[config.mk]
export PLATFORM = asap7
export DESIGN_NAME = keypad_digit_entry
export DESIGN_NICKNAME = d
export VERILOG_FILES = /design/src/rtl/keypad_digit_entry.sv
export SDC_FILE = /design/constraint.sdc
export NUM_CORES = 1
export LEC_CHECK = 0
export BUFFER_PORTS_ARGS = -buffer_cell BUFx2_ASAP7_75t_R
export CAP_MARGIN = 10
export CORE_MARGIN = 2.5
export CORE_UTILIZATION = 53
export CORNER = TC
export DETAILED_ROUTE_END_ITERATION = 8
export PLACE_DENSITY = 0.78
export SYNTH_ARGS = -nofsm -noshare
export SYNTH_HDL_FRONTEND = slang
export SYNTH_SLANG_ARGS = --single-unit
export TNS_END_PERCENT = 20
[constraint.sdc]
# times in ps, capacitances in fF
create_clock -name clk -period 340 [get_ports clk]
set_clock_uncertainty 10 [all_clocks]
set_input_delay 0 -clock clk [delete_from_list [all_inputs] [get_ports clk]]
set_output_delay 0 -clock clk [all_outputs]
set_load 3 [all_outputs]
[src/rtl/keypad_digit_entry.sv]
// keypad_digit_entry
//   Debounces a one-hot 16-key keypad scan and decodes each accepted press
//   into a digit (0..9) or a function code (CLEAR 0xC, BACKSPACE 0xB,
//   ENTER 0xE). Digits are assembled into a BCD register of DIGITS nibbles.
//
// Parameters
//   DIGITS     number of BCD digits held (1..8)
//   DEB_CYCLES identical consecutive samples needed to accept a key state
//   SHIFT_MODE 0 = positional entry, 1 = calculator-style shift entry
//   CNT_W      width of o_digit_count (2**CNT_W > DIGITS)
//
// Ports
//   clk            system clock, rising edge
//   rst_n          asynchronous active-low reset
//   i_onehot       raw keypad scan, one bit per key
//   o_digits       BCD digit register, nibble k = digit k
//   o_digit_count  number of digits entered, 0..DIGITS
//   o_full         high when o_digit_count == DIGITS
//   o_key_pulse    one-cycle strobe on every accepted press
//   o_key_code     code of the last accepted press (held)
//   o_enter_pulse  one-cycle strobe when ENTER is accepted
module keypad_digit_entry #(
  parameter int DIGITS     = 3,
  parameter int DEB_CYCLES = 4,
  parameter int SHIFT_MODE = 0,
  parameter int CNT_W      = 4
) (
  input  logic                  clk,
  input  logic                  rst_n,
  input  logic [15:0]           i_onehot,
  output logic [4*DIGITS-1:0]   o_digits,
  output logic [CNT_W-1:0]      o_digit_count,
  output logic                  o_full,
  output logic                  o_key_pulse,
  output logic [3:0]            o_key_code,
  output logic                  o_enter_pulse
);

  localparam logic [3:0]  C_REL   = 4'hF;
  localparam logic [3:0]  C_CLR   = 4'hC;
  localparam logic [3:0]  C_BS    = 4'hB;
  localparam logic [3:0]  C_ENT   = 4'hE;
  localparam logic [15:0] DEB_MAX = 16'(DEB_CYCLES);
  localparam logic [15:0] DEB_THR = 16'(DEB_CYCLES - 1);

  logic [3:0]              w_raw;
  logic [3:0]              r_sample;
  logic [15:0]             r_cnt;
  logic [3:0]              r_stable;
  logic                    r_armed;
  logic                    w_upd;
  logic                    w_press;
  logic [4*DIGITS-1:0]     r_digits;
  logic [CNT_W-1:0]        r_count;
  logic [4*DIGITS-1:0]     w_dig_nxt;
  logic [CNT_W-1:0]        w_cnt_nxt;
  logic [CNT_W-1:0]        w_last_idx;
  logic                    w_full;

  // Raw key decode; anything that is not exactly one mapped key is RELEASED.
  always_comb begin
    case (i_onehot)
      16'h0008: w_raw = 4'd0;
      16'h0080: w_raw = 4'd1;
      16'h0040: w_raw = 4'd2;
      16'h0020: w_raw = 4'd3;
      16'h0800: w_raw = 4'd4;
      16'h0400: w_raw = 4'd5;
      16'h0200: w_raw = 4'd6;
      16'h8000: w_raw = 4'd7;
      16'h4000: w_raw = 4'd8;
      16'h2000: w_raw = 4'd9;
      16'h0001: w_raw = C_CLR;
      16'h0002: w_raw = C_BS;
      16'h0004: w_raw = C_ENT;
      default:  w_raw = C_REL;
    endcase
  end

  // r_cnt holds (run length of r_sample) - 1, so the sample has been steady
  // for DEB_CYCLES cycles once it reaches DEB_CYCLES-1.
  assign w_upd = (r_cnt >= DEB_THR);

  // A press needs a RELEASED->key transition of the stable code, and the arm
  // flag, which is only set once a debounced RELEASED has been observed after
  // reset; this rejects a key that was held through reset deassertion.
  assign w_press = w_upd && r_armed && (r_stable == C_REL) && (r_sample != C_REL);

  always_ff @(posedge clk or negedge rst_n) begin
    if (!rst_n) begin
      r_sample <= C_REL;
      r_cnt    <= '0;
      r_stable <= C_REL;
      r_armed  <= 1'b0;
    end else begin
      r_sample <= w_raw;
      if (w_raw != r_sample) begin
        r_cnt <= '0;
      end else if (r_cnt != DEB_MAX) begin
        r_cnt <= r_cnt + 16'd1;
      end
      if (w_upd) begin
        r_stable <= r_sample;
        if (r_sample == C_REL) begin
          r_armed <= 1'b1;
        end
      end
    end
  end

  assign w_full     = (r_count == CNT_W'(DIGITS));
  assign w_last_idx = r_count - CNT_W'(1);

  // Next digit register / count for the accepted key.
  always_comb begin
    w_dig_nxt = r_digits;
    w_cnt_nxt = r_count;
    if (w_press) begin
      if (r_sample <= 4'd9) begin
        if (!w_full) begin
          if (SHIFT_MODE == 0) begin
            for (int k = 0; k < DIGITS; k++) begin
              if (CNT_W'(k) == r_count) begin
                w_dig_nxt[4*k +: 4] = r_sample;
              end
            end
          end else begin
            // Not full, so the top nibble is zero and nothing is lost.
            for (int k = DIGITS - 1; k > 0; k--) begin
              w_dig_nxt[4*k +: 4] = r_digits[4*(k-1) +: 4];
            end
            w_dig_nxt[3:0] = r_sample;
          end
          w_cnt_nxt = r_count + CNT_W'(1);
        end
      end else if (r_sample == C_BS) begin
        if (r_count != '0) begin
          if (SHIFT_MODE == 0) begin
            for (int k = 0; k < DIGITS; k++) begin
              if (CNT_W'(k) == w_last_idx) begin
                w_dig_nxt[4*k +: 4] = 4'd0;
              end
            end
          end else begin
            for (int k = 0; k < DIGITS - 1; k++) begin
              w_dig_nxt[4*k +: 4] = r_digits[4*(k+1) +: 4];
            end
            w_dig_nxt[4*(DIGITS-1) +: 4] = 4'd0;
          end
          w_cnt_nxt = w_last_idx;
        end
      end else if (r_sample == C_CLR) begin
        w_dig_nxt = '0;
        w_cnt_nxt = '0;
      end
    end
  end

  always_ff @(posedge clk or negedge rst_n) begin
    if (!rst_n) begin
      r_digits      <= '0;
      r_count       <= '0;
      o_key_code    <= C_REL;
      o_key_pulse   <= 1'b0;
      o_enter_pulse <= 1'b0;
    end else begin
      r_digits      <= w_dig_nxt;
      r_count       <= w_cnt_nxt;
      o_key_pulse   <= w_press;
      o_enter_pulse <= w_press && (r_sample == C_ENT);
      if (w_press) begin
        o_key_code <= r_sample;
      end
    end
  end

  assign o_digits      = r_digits;
  assign o_digit_count = r_count;
  assign o_full        = w_full;

endmodule

==> results of run 1 <==
==> area by class of cell <==
class                   count  area share, %
inverters                  37          3.036
tie cells                  47          3.857
repair buffers             94          14.14
multi-input cells         211          40.67
clock inverters             1         0.1641
flip-flops and latches     47          33.42
well taps                  64          3.501
clock buffers               7          1.204
==> cells by family after synthesis <==
kind of cell	after synthesis	share of synthesized area, %
compound gates	54	12.75
buf+inv	53	7.094
simple gates	145	33.65
other cells	1	0.1028
flops	47	41.88
xor+xnor	12	4.524
==> registers in the layout, indices dropped and copies added (netlist names) <==
name	flops
r_cnt	16
o_digits	12
o_digit_count	4
o_key_code	4
r_sample	4
r_stable	4
o_enter_pulse	1
o_key_pulse	1
r_armed	1
==> per-stage QoR <==
stage / total power, uW / instances / utilization [%]
final: 336.8 / 508 / 69.24
after CTS: 337.1 / 506 / 69.00
after global routing: 348.1 / 508 / 69.24
after global placement: 252.3 / 490 / 67.27
after detailed placement: 254.8 / 490 / 67.27
after floorplan: 215.3 / 358 / -
==> worst min-delay path by stage <==
stage	start	endpoint	slack, ps	cells after the start
floorplan	rst_n	o_key_code[0]	-37	0
global placement	rst_n	o_digits[2]	39	1
detailed placement	rst_n	o_digits[3]	39	1
CTS	i_onehot[14]	r_sample[0]	0.6	5
global route	rst_n	o_key_code[2]	2	5
finish	i_onehot[14]	r_sample[0]	2	5
==> what timing repair did <==
action / CTS / global route
hold buffers: 7 / 0
endpoints found under the hold margin: 36 / 0
gates resized for setup: 0 / 1
pin swaps: 3 / 3
setup buffers: 1 / 2
endpoints found under the setup margin: 3 / 16
==> worst max-delay path: stages (launching register included) <==
cell	delay (ps)
DFFASRHQNx1	67
OR5x1	54
OR5x1	44
OR3x1	34
OR3x1	37
OR3x1	35
XOR2x2	36
AND2x4	18
==> per-layer routing <==
metal | GRT usage [%] | vias to the layer above | share of wire (%)
M1 | - | 1307 | -
M2 | 11.74 | 1751 | 37
M3 | 10.03 | 224 | 49
M4 | 1.923 | 19 | 12
M5 | 1.320 | 0 | 2.3
M6 | 0 | 0 | 0
M7 | 0 | - | 0
==> power breakdown <==
group          leakage (uW)  internal, uW  switching [uW]  total [uW]
Combinational        0.0392          66.3            47.9         114
Clock              0.000819          31.7            51.8        83.5
Sequential          0.00749           131            8.36         139
Total                0.0475           229             108         337
==> placed cells by master (no fill, tap or decap) <==
master,instances
BUFx2,53
DFFASRHQNx1,47
TIEHIx1,47
BUFx3,47
INVx1,37
AO21x1,24
NAND2x1,22
OR5x1,18
OA21x2,16
AND3x1,16
NOR2x1,15
AND2x2,14
OR2x2,11
OR4x1,10
XNOR2x2,9
OR3x1,9
AND4x1,9
AND3x2,8
OA211x2,7
AND5x1,4
NAND3x1,4
XOR2x2,3
AND2x4,3
NOR3x1,2
OAI21x1,2
AO32x1,2
AOI21x1,1
AOI22x1,1
AO221x1,1
INVx4,1
BUFx10,1
==> key figures, run 1 <==
Worst setup path
  • R2R depth: 7
  • Reg2reg end: r_cnt[15]
  • Worst reg2reg setup slack: -9 ps
  • Critical R2R Launch: r_cnt[4]
  • Crit path from: r_cnt[4]
  • Setup crit end kind: flop
  • Worst setup SP type: flop
  • Crit-path max FO: 3
  • Worst EP required: 372 ps
  • Arrival time at the worst endpoint: 381 ps
  • Worst setup path end: r_cnt[15]
  • Critical path class: reg -> reg

Floorplanning
  • Die height: 13.96 um
  • Initial Utilization: 55.26%
  • Ports: 41
  • Core Box Area: 76.98 um^2
  • Die footprint: 194.9 um^2
  • Rows: 32
  • Die X: 13.96 um

Power and ir drop
  • P per Cell Area: 6318 nW/um^2
  • Peak VDD IR: 1.941 mV
  • Leak pwr: 0.04753 uW

Layout
  • P&R area growth vs syn: 25.29%
  • Share of layout cells above drive strength 1: 38.96%
  • # nets final: 461
  • Fillers: 414
  • Register Area: 17.82 um^2
  • Multi-input gate area: 21.68 um^2
  • Post-route cell area: 53.30 um^2
  • Ant diodes: 0

STA
  • Final Hold Fails: 0
  • Final Setup Violations: 2
  • RSZ-0062 raised after global routing: yes
  • Slew of the pin with the lowest slew margin: 157.2 ps
  • Slew HR: 50.87%
  • Final period util: 102.8%
  • Final min period: 349.5 ps
  • Slew Viols, Final: 0
  • Hold Worst Slack: 2.301 ps
  • Max frequency: 2.861 GHz
  • Worst setup margin: -9.471 ps
  • TNS Setup: -15.69 ps

Route
  • Final WL: 843 um
  • Routed vias/inst: 6.498
  • M4 WL post-DR: 100 um
  • DRC viols: 0
  • Detailed Route Iter0 Violations: 86
  • Routed via count: 3301
  • Initial DRT Pass Iterations: 4
  • WL/cell: 1.659 um
  • M3 WL: 412 um
  • M2 WL: 310 um
  • ANT nets after route: 0

Clocking
  • Clock Latency Late Sink: 56 ps
  • Root Buffer: BUFx2
  • Clk buf depth: 2
  • Clk sinks: 47
  • Num CTS Buffers: 5
  • CTS tree: built
  • Clock Pin Slew Worst Setup and Hold Paths: 41 ps
  • CTS H-tree lvls: 2

GRT
  • Largest net degree at the start of global routing: 36
  • Vias in the first global route: 3001
  • First-pass GRT wire length: 1.377 mm
  • Total global routing overflow: 0
  • Total Routing Usage GR: 5.150%

Yosys
  • Post-Synthesis Cells: 312
  • Yosys cell types: 30
  • Synth warn: 1
  • Post-Syn Area per Cell: 0.1364 um^2
  • Synth cell count leaders: 47 x DFFASRHQNx1, 37 x INVx1, 24 x AO21x1
  • Ranking of synthesized cells by area: DFFASRHQNx1 42%, AO21x1 4.9%, OR5x1 4.9%
  • Seq cells post-synth: 47
  • Most used flip-flop cell after synthesis: DFFASRHQNx1
  • Synthesized area: 42.54 um^2
  • Area leader, netlist: DFFASRHQNx1
  • Asr flop ratio synth: 100.0%
  • Most frequent cell after synthesis: DFFASRHQNx1
  • Seq/Total Area, Yosys: 41.88%
  • Post-synth top area share: 41.88%

Placed design
  • Pre-CTS WS: -10.25 ps
  • Placer congestion estimate: 0.5364
  • I/O Buffers: 40
  • Post-DP HPWL: 655.2 um
  • DP Area: 51.79 um^2

Worst hold path
  • Worst Hold Class: in -> reg

Flow run
  • # Max-Cap Violations: 0

Status
  • Failing checks: negative setup slack
  • Run status: complete, but fails checks
Power figures use the tool's default switching activity.
==> run 2, diff against run 1 <==
--- a/config.mk
+++ b/config.mk
@@ -7,11 +7,12 @@
 export LEC_CHECK = 0
 export BUFFER_PORTS_ARGS = -buffer_cell BUFx2_ASAP7_75t_R
 export CAP_MARGIN = 10
+export CORE_ASPECT_RATIO = 1.25
 export CORE_MARGIN = 2.5
 export CORE_UTILIZATION = 53
 export CORNER = TC
 export DETAILED_ROUTE_END_ITERATION = 8
-export PLACE_DENSITY = 0.78
+export PLACE_DENSITY = 0.86
 export SYNTH_ARGS = -nofsm -noshare
 export SYNTH_HDL_FRONTEND = slang
 export SYNTH_SLANG_ARGS = --single-unit
==> run 2 against run 1 <==
  * The flow still finishes with violations (negative setup slack)
  * Sequential cell count stayed put
  * Maximum frequency is 1.4% higher
  * Power is 3.8% higher
  * Combinational power hardly changed
  * Non-clock buffer count is 2 lower
==> key figures, run 2 (synthesized netlist as in run 1, its figures left out) <==
Status
  • Run status: complete, but fails checks
  • Failing checks: negative setup slack

Layout
  • # nets final: 459
  • Post-route cell area: 53.55 um^2
  • Highest-count cells in the layout ignoring fill and taps: 54 x BUFx2, 47 x DFFASRHQNx1, 47 x TIEHIx1
  • P&R area growth vs syn: 25.88%
  • Top reg by flops: r_cnt
  • Ant diodes: 0
  • Max reg flops: 16
  • Most common cell after layout, fill and taps aside: BUFx2
  • Share of layout cells above drive strength 1: 38.69%
  • Fillers: 401
  • Final core occ: 69.41%

Route
  • Final WL: 834 um
  • Routed via count: 3232
  • ANT nets after route: 0
  • WL/cell: 1.623 um
  • Initial DRT Pass Iterations: 3
  • Detailed Route Iter0 Violations: 95
  • Routed vias/inst: 6.288
  • M3 WL: 439 um
  • M4 WL post-DR: 94 um
  • DRC viols: 0
  • M2 WL: 281 um

Worst setup path
  • Worst reg2reg setup slack: -4 ps
  • Critical R2R Launch: r_cnt[1]
  • R2R depth: 7
  • Setup crit end kind: flop
  • Worst EP required: 373 ps
  • Crit path cell chain: OR5x1 > OR5x1 > OR3x1 > OR3x1 > OR3x1 > XOR2x2 > AND2x4
  • Worst setup SP type: flop
  • Max incr delay on CP: 69 ps
  • Arrival time at the worst endpoint: 377 ps
  • Critical path class: reg -> reg
  • Reg2reg end: r_cnt[15]
  • Slowest stage cell on the critical path: DFFASRHQNx1
  • Crit-path max FO: 3
  • Most common cell on crit path: OR3x1

Placed design
  • DP Area: 51.82 um^2
  • Post-DP HPWL: 667.7 um
  • Placer congestion estimate: 0.5521
  • I/O Buffers: 40

GRT
  • First-pass GRT wire length: 1.381 mm
  • Total global routing overflow: 0
  • Vias in the first global route: 3037
  • Largest net degree at the start of global routing: 25
  • Total Routing Usage GR: 5.211%

Clocking
  • Num CTS Buffers: 5
  • CTS tree: built
  • Clock Latency Late Sink: 57 ps
  • Root Buffer: BUFx2
  • Clock Pin Slew Worst Setup and Hold Paths: 43 ps
  • Clk buf depth: 2
  • Clk sinks: 47
  • CTS H-tree lvls: 2

STA
  • Slew HR: 58.24%
  • Final min period: 344.5 ps
  • Slew of the pin with the lowest slew margin: 133.6 ps
  • Final period util: 101.3%
  • Final Setup Violations: 1
  • Max frequency: 2.903 GHz
  • Worst setup margin: -4.496 ps
  • Slew Viols, Final: 0
  • TNS Setup: -4.496 ps
  • RSZ-0062 raised after global routing: yes
  • Final Hold Fails: 0

Flow run
  • # Max-Cap Violations: 0

Floorplanning
  • Ports: 41
  • Die footprint: 195.4 um^2
  • Die X: 13.01 um
  • Initial Utilization: 55.14%
  • Core Box Area: 77.16 um^2
  • Die height: 15.02 um
  • Rows: 36

Power and ir drop
  • Leak pwr: 0.04735 uW
  • Peak VDD IR: 2.819 mV
  • P per Cell Area: 6530 nW/um^2

Worst hold path
  • Worst Hold Class: in -> async
==> run 2: cell types whose count changed in the layout (fill, tap and decap cells not counted), sizes merged <==
cell / before / now
BUF: 101 / 99
==> run 2: metrics by stage <==
| step | hold slack (ps) | setup WS [ps] | total power, uW | cells |
|---|---|---|---|---|
| 3_3_place_gp | 13.79 | -9.002 | 252.0 | 495 |
| 3_5_place_dp | 13.30 | -14.01 | 254.3 | 495 |
| 4_1_cts | 4.019 | -5.519 | 349.5 | 514 |
| 2_1_floorplan | -36.67 | -40.31 | 215.3 | 358 |
| 6_report | 3.546 | -4.496 | 349.7 | 514 |
| 5_1_grt | 5.886 | -13.58 | 358.6 | 514 |
==> run 2: repair_timing <==
action	4_1_cts	5_1_grt
pin swaps	2	1
setup buffers	2	0
resized for setup	1	0
setup endpoints to repair	13	2
hold buffers	9	0
hold endpoints to repair	26	0
==> run 2: worst max path at each step <==
| stage | startpoint | cells after the start | to |
|---|---|---|---|
| after global routing | r_cnt[1] | 7 | r_cnt[15] |
| after global placement | i_onehot[3] | 9 | r_cnt[7] |
| after floorplan | r_cnt[0] | 7 | r_cnt[15] |
| final | r_cnt[1] | 7 | r_cnt[15] |
| after CTS | r_cnt[1] | 7 | r_cnt[15] |
| after detailed placement | i_onehot[3] | 9 | r_cnt[13] |
==> run 2: final cells by class <==
type | instances | area [um^2] | share of cell area [%]
tie | 47 | 2.056 | 3.839
timing repair buffer | 92 | 7.392 | 13.80
clock inverter | 1 | 0.1166 | 0.2178
tap | 72 | 2.100 | 3.921
clock buffer | 7 | 0.7727 | 1.443
sequential | 47 | 17.82 | 33.27
multi-input combinational | 211 | 21.68 | 40.48
inverter | 37 | 1.618 | 3.022
==> run 2: routing by layer <==
metal / track usage (%) / vias up / part of all wire (%)
M7: 0 / - / 0
M6: 0 / 0 / 0
M5: 1.370 / 0 / 2.3
M4: 2.162 / 18 / 11
M3: 11.18 / 176 / 53
M2: 10.49 / 1735 / 34
M1: - / 1303 / -
==> run 2: worst max-delay path: cells and delay by family, from the launching register on <==
| family | cells | cell delay (ps) |
|---|---|---|
| DFF | 1 | 69 |
| and+or+nand+nor | 6 | 216 |
| xor gates and xnor gates | 1 | 36 |
==> run 2: power by group <==
group | total (uW) | internal (uW) | switching, uW
Combinational | 115 | 66.5 | 48.1
Sequential | 139 | 131 | 8.75
Clock | 95.6 | 41.8 | 53.9
==> run 3, diff against run 2 <==
--- a/config.mk
+++ b/config.mk
@@ -9,10 +9,10 @@
 export CAP_MARGIN = 10
 export CORE_ASPECT_RATIO = 1.25
 export CORE_MARGIN = 2.5
-export CORE_UTILIZATION = 53
+export CORE_UTILIZATION = 59
 export CORNER = TC
 export DETAILED_ROUTE_END_ITERATION = 8
-export PLACE_DENSITY = 0.86
+export PLACE_DENSITY = 0.9
 export SYNTH_ARGS = -nofsm -noshare
 export SYNTH_HDL_FRONTEND = slang
 export SYNTH_SLANG_ARGS = --single-unit
==> constraint.sdc (replaced) <==
# times in ps, capacitances in fF
create_clock -name clk -period 330 [get_ports clk]
set_clock_uncertainty 10 [all_clocks]
set_input_delay 0 -clock clk [delete_from_list [all_inputs] [get_ports clk]]
set_output_delay 0 -clock clk [all_outputs]
set_load 3 [all_outputs]
==> run 3 against run 2 <==
  * The flow still finishes with violations (negative setup slack)
  * Clock power shrank 21%
  * Power shrank 1.2%
  * Register-to-register slack lost 24 ps
  * Critical path depth is the same
  * Routed wire length grew 5.3%
  * Worst hold slack lost 3.1 ps
  * Final cell count grew 1.8%
  * Die area shrank 6.6%
  * Global-route usage grew 0.41 points
  * Maximum frequency shrank 3.9%
  * Worst setup slack lost 24 ps
  * Critical endpoint unchanged
  * Highest routed layer unchanged
==> key figures, run 3 (synthesized netlist as in run 1, its figures left out) <==
Route
  • WL/cell: 1.679 um
  • DRC viols: 0
  • ANT nets after route: 0
  • Final WL: 878 um
  • Initial DRT Pass Iterations: 2
  • M3 WL: 498 um
  • M4 WL post-DR: 87 um
  • M2 WL: 272 um
  • Detailed Route Iter0 Violations: 81
  • Routed via count: 3421
  • Routed vias/inst: 6.541

Placed design
  • DP Area: 52.53 um^2
  • Post-DP HPWL: 691.7 um
  • I/O Buffers: 40
  • Placer congestion estimate: 0.5257
  • Placed cells: 499
  • Pre-CTS WS: -25.50 ps

Clocking
  • CTS H-tree lvls: 2
  • Clock Latency Late Sink: 57 ps
  • Clk buf depth: 2
  • Clock Pin Slew Worst Setup and Hold Paths: 44 ps
  • Clk sinks: 47
  • CTS tree: built
  • Num CTS Buffers: 5
  • Root Buffer: BUFx2

STA
  • Max frequency: 2.789 GHz
  • Hold Worst Slack: 0.4459 ps
  • Final min period: 358.6 ps
  • Slew of the pin with the lowest slew margin: 159.7 ps
  • Final period util: 108.7%
  • Final Hold Fails: 0
  • Final Setup Violations: 16
  • Worst setup margin: -28.59 ps
  • Slew Viols, Final: 0
  • TNS Setup: -142.8 ps
  • RSZ-0062 raised after global routing: yes
  • Slew HR: 50.10%

Layout
  • Post-route cell area: 54.43 um^2
  • Highest-count cells in the layout ignoring fill and taps: 56 x BUFx3, 54 x BUFx2, 47 x DFFASRHQNx1, 47 x TIEHIx1, 37 x INVx1
  • Most common cell after layout, fill and taps aside: BUFx3
  • Max reg flops: 16
  • Final Non-Filler Cells: 523
  • # nets final: 472
  • Share of layout cells above drive strength 1: 40.88%
  • Ant diodes: 0
  • Top reg by flops: r_cnt
  • P&R area growth vs syn: 27.93%

Worst setup path
  • Critical path class: reg -> reg
  • Slowest stage cell on the critical path: DFFASRHQNx1
  • Setup crit end kind: flop
  • Crit path cell chain: OR5x1 > OR5x1 > OR3x1 > OR3x1 > OR3x1 > XOR2x2 > AND2x4
  • Most common cell on crit path: OR3x1
  • Max incr delay on CP: 70 ps
  • Crit-path max FO: 3
  • Arrival time at the worst endpoint: 390 ps
  • Worst setup SP type: flop
  • Worst EP required: 361 ps

Flow run
  • # Max-Cap Violations: 0

Floorplanning
  • Ports: 41
  • Rows: 34
  • Die height: 14.49 um
  • Core Box Area: 68.91 um^2
  • Die X: 12.60 um
  • Initial Utilization: 61.74%
  • Die footprint: 182.6 um^2

Power and ir drop
  • NetSw: 115.6 uW
  • P per Cell Area: 6349 nW/um^2
  • Clk pwr share: 21.9%
  • Sequential share of power: 41.5%
  • P_int: 229.9 uW
  • Comb pwr share: 36.6%
  • Peak VDD IR: 2.278 mV
  • Sw Ratio: 33.45%
  • Leak pwr: 0.04925 uW

GRT
  • Vias in the first global route: 3151
  • Largest net degree at the start of global routing: 31
  • Total global routing overflow: 0
  • First-pass GRT wire length: 1.419 mm
  • Total Routing Usage GR: 5.626%

Worst hold path
  • Worst Hold Class: in -> reg

Status
  • Failing checks: negative setup slack
  • Run status: complete, but fails checks
[run 3: power groups by stage]
stage	registers, uW	clock network [uW]	logic [uW]
2_1_floorplan	154	0	67.7
3_3_place_gp	149	0	110
3_5_place_dp	149	0	112
4_1_cts	143	75.3	119
5_1_grt	144	80.8	131
6_report	143	75.6	127
[run 3: what timing repair did]
item                                    CTS  global route
gates resized for setup                   1             1
pin swaps                                 1             5
setup buffers                             3             5
endpoints found under the setup margin   15            15
hold endpoints to repair                 31             0
hold buffers                              8             0
[run 3: worst paths after layout]
path                              startpoint  slack, ps           to  cells past startpoint
worst max register to register      r_cnt[3]        -29    r_cnt[15]                      7
min in group asynchronous              rst_n          6  o_digits[5]                      6
worst max-delay path                r_cnt[3]        -29    r_cnt[15]                      7
worst min register to register       r_armed         45      r_armed                      1
max in group asynchronous              rst_n        214  r_sample[2]                      5
worst min-delay path            i_onehot[14]        0.4  r_sample[0]                      5
[run 3: per-layer routing]
| metal | global-route usage [%] | share of wire, % |
|---|---|---|
| M2 | 9.998 | 31 |
| M3 | 13.51 | 57 |
| M4 | 1.948 | 9.9 |
| M5 | 1.471 | 2.3 |
| M6 | 0 | 0 |
| M7 | 0 | 0 |
[run 3: critical path: cells and delay by family (launching register included)]
family                    cells  cell delay, ps
xor gates and xnor gates      1              36
and+or+nand+nor               6             225
DFF                           1              70
[run 3: layout make-up]
type | instances | area, um^2
multi-input combinational | 211 | 21.83
sequential | 47 | 17.82
fill | 329 | 14.48
timing repair buffer | 105 | 8.544
tie | 47 | 2.056
tap | 68 | 1.983
inverter | 37 | 1.618
clock buffer | 6 | 0.4374
clock inverter | 2 | 0.1458
[run 3: through the flow]
step | util (%) | power [uW]
2_1_floorplan | - | 222.0
3_3_place_gp | 76.24 | 259.1
3_5_place_dp | 76.24 | 261.1
4_1_cts | 78.33 | 337.0
5_1_grt | 78.99 | 355.5
6_report | 78.99 | 345.6
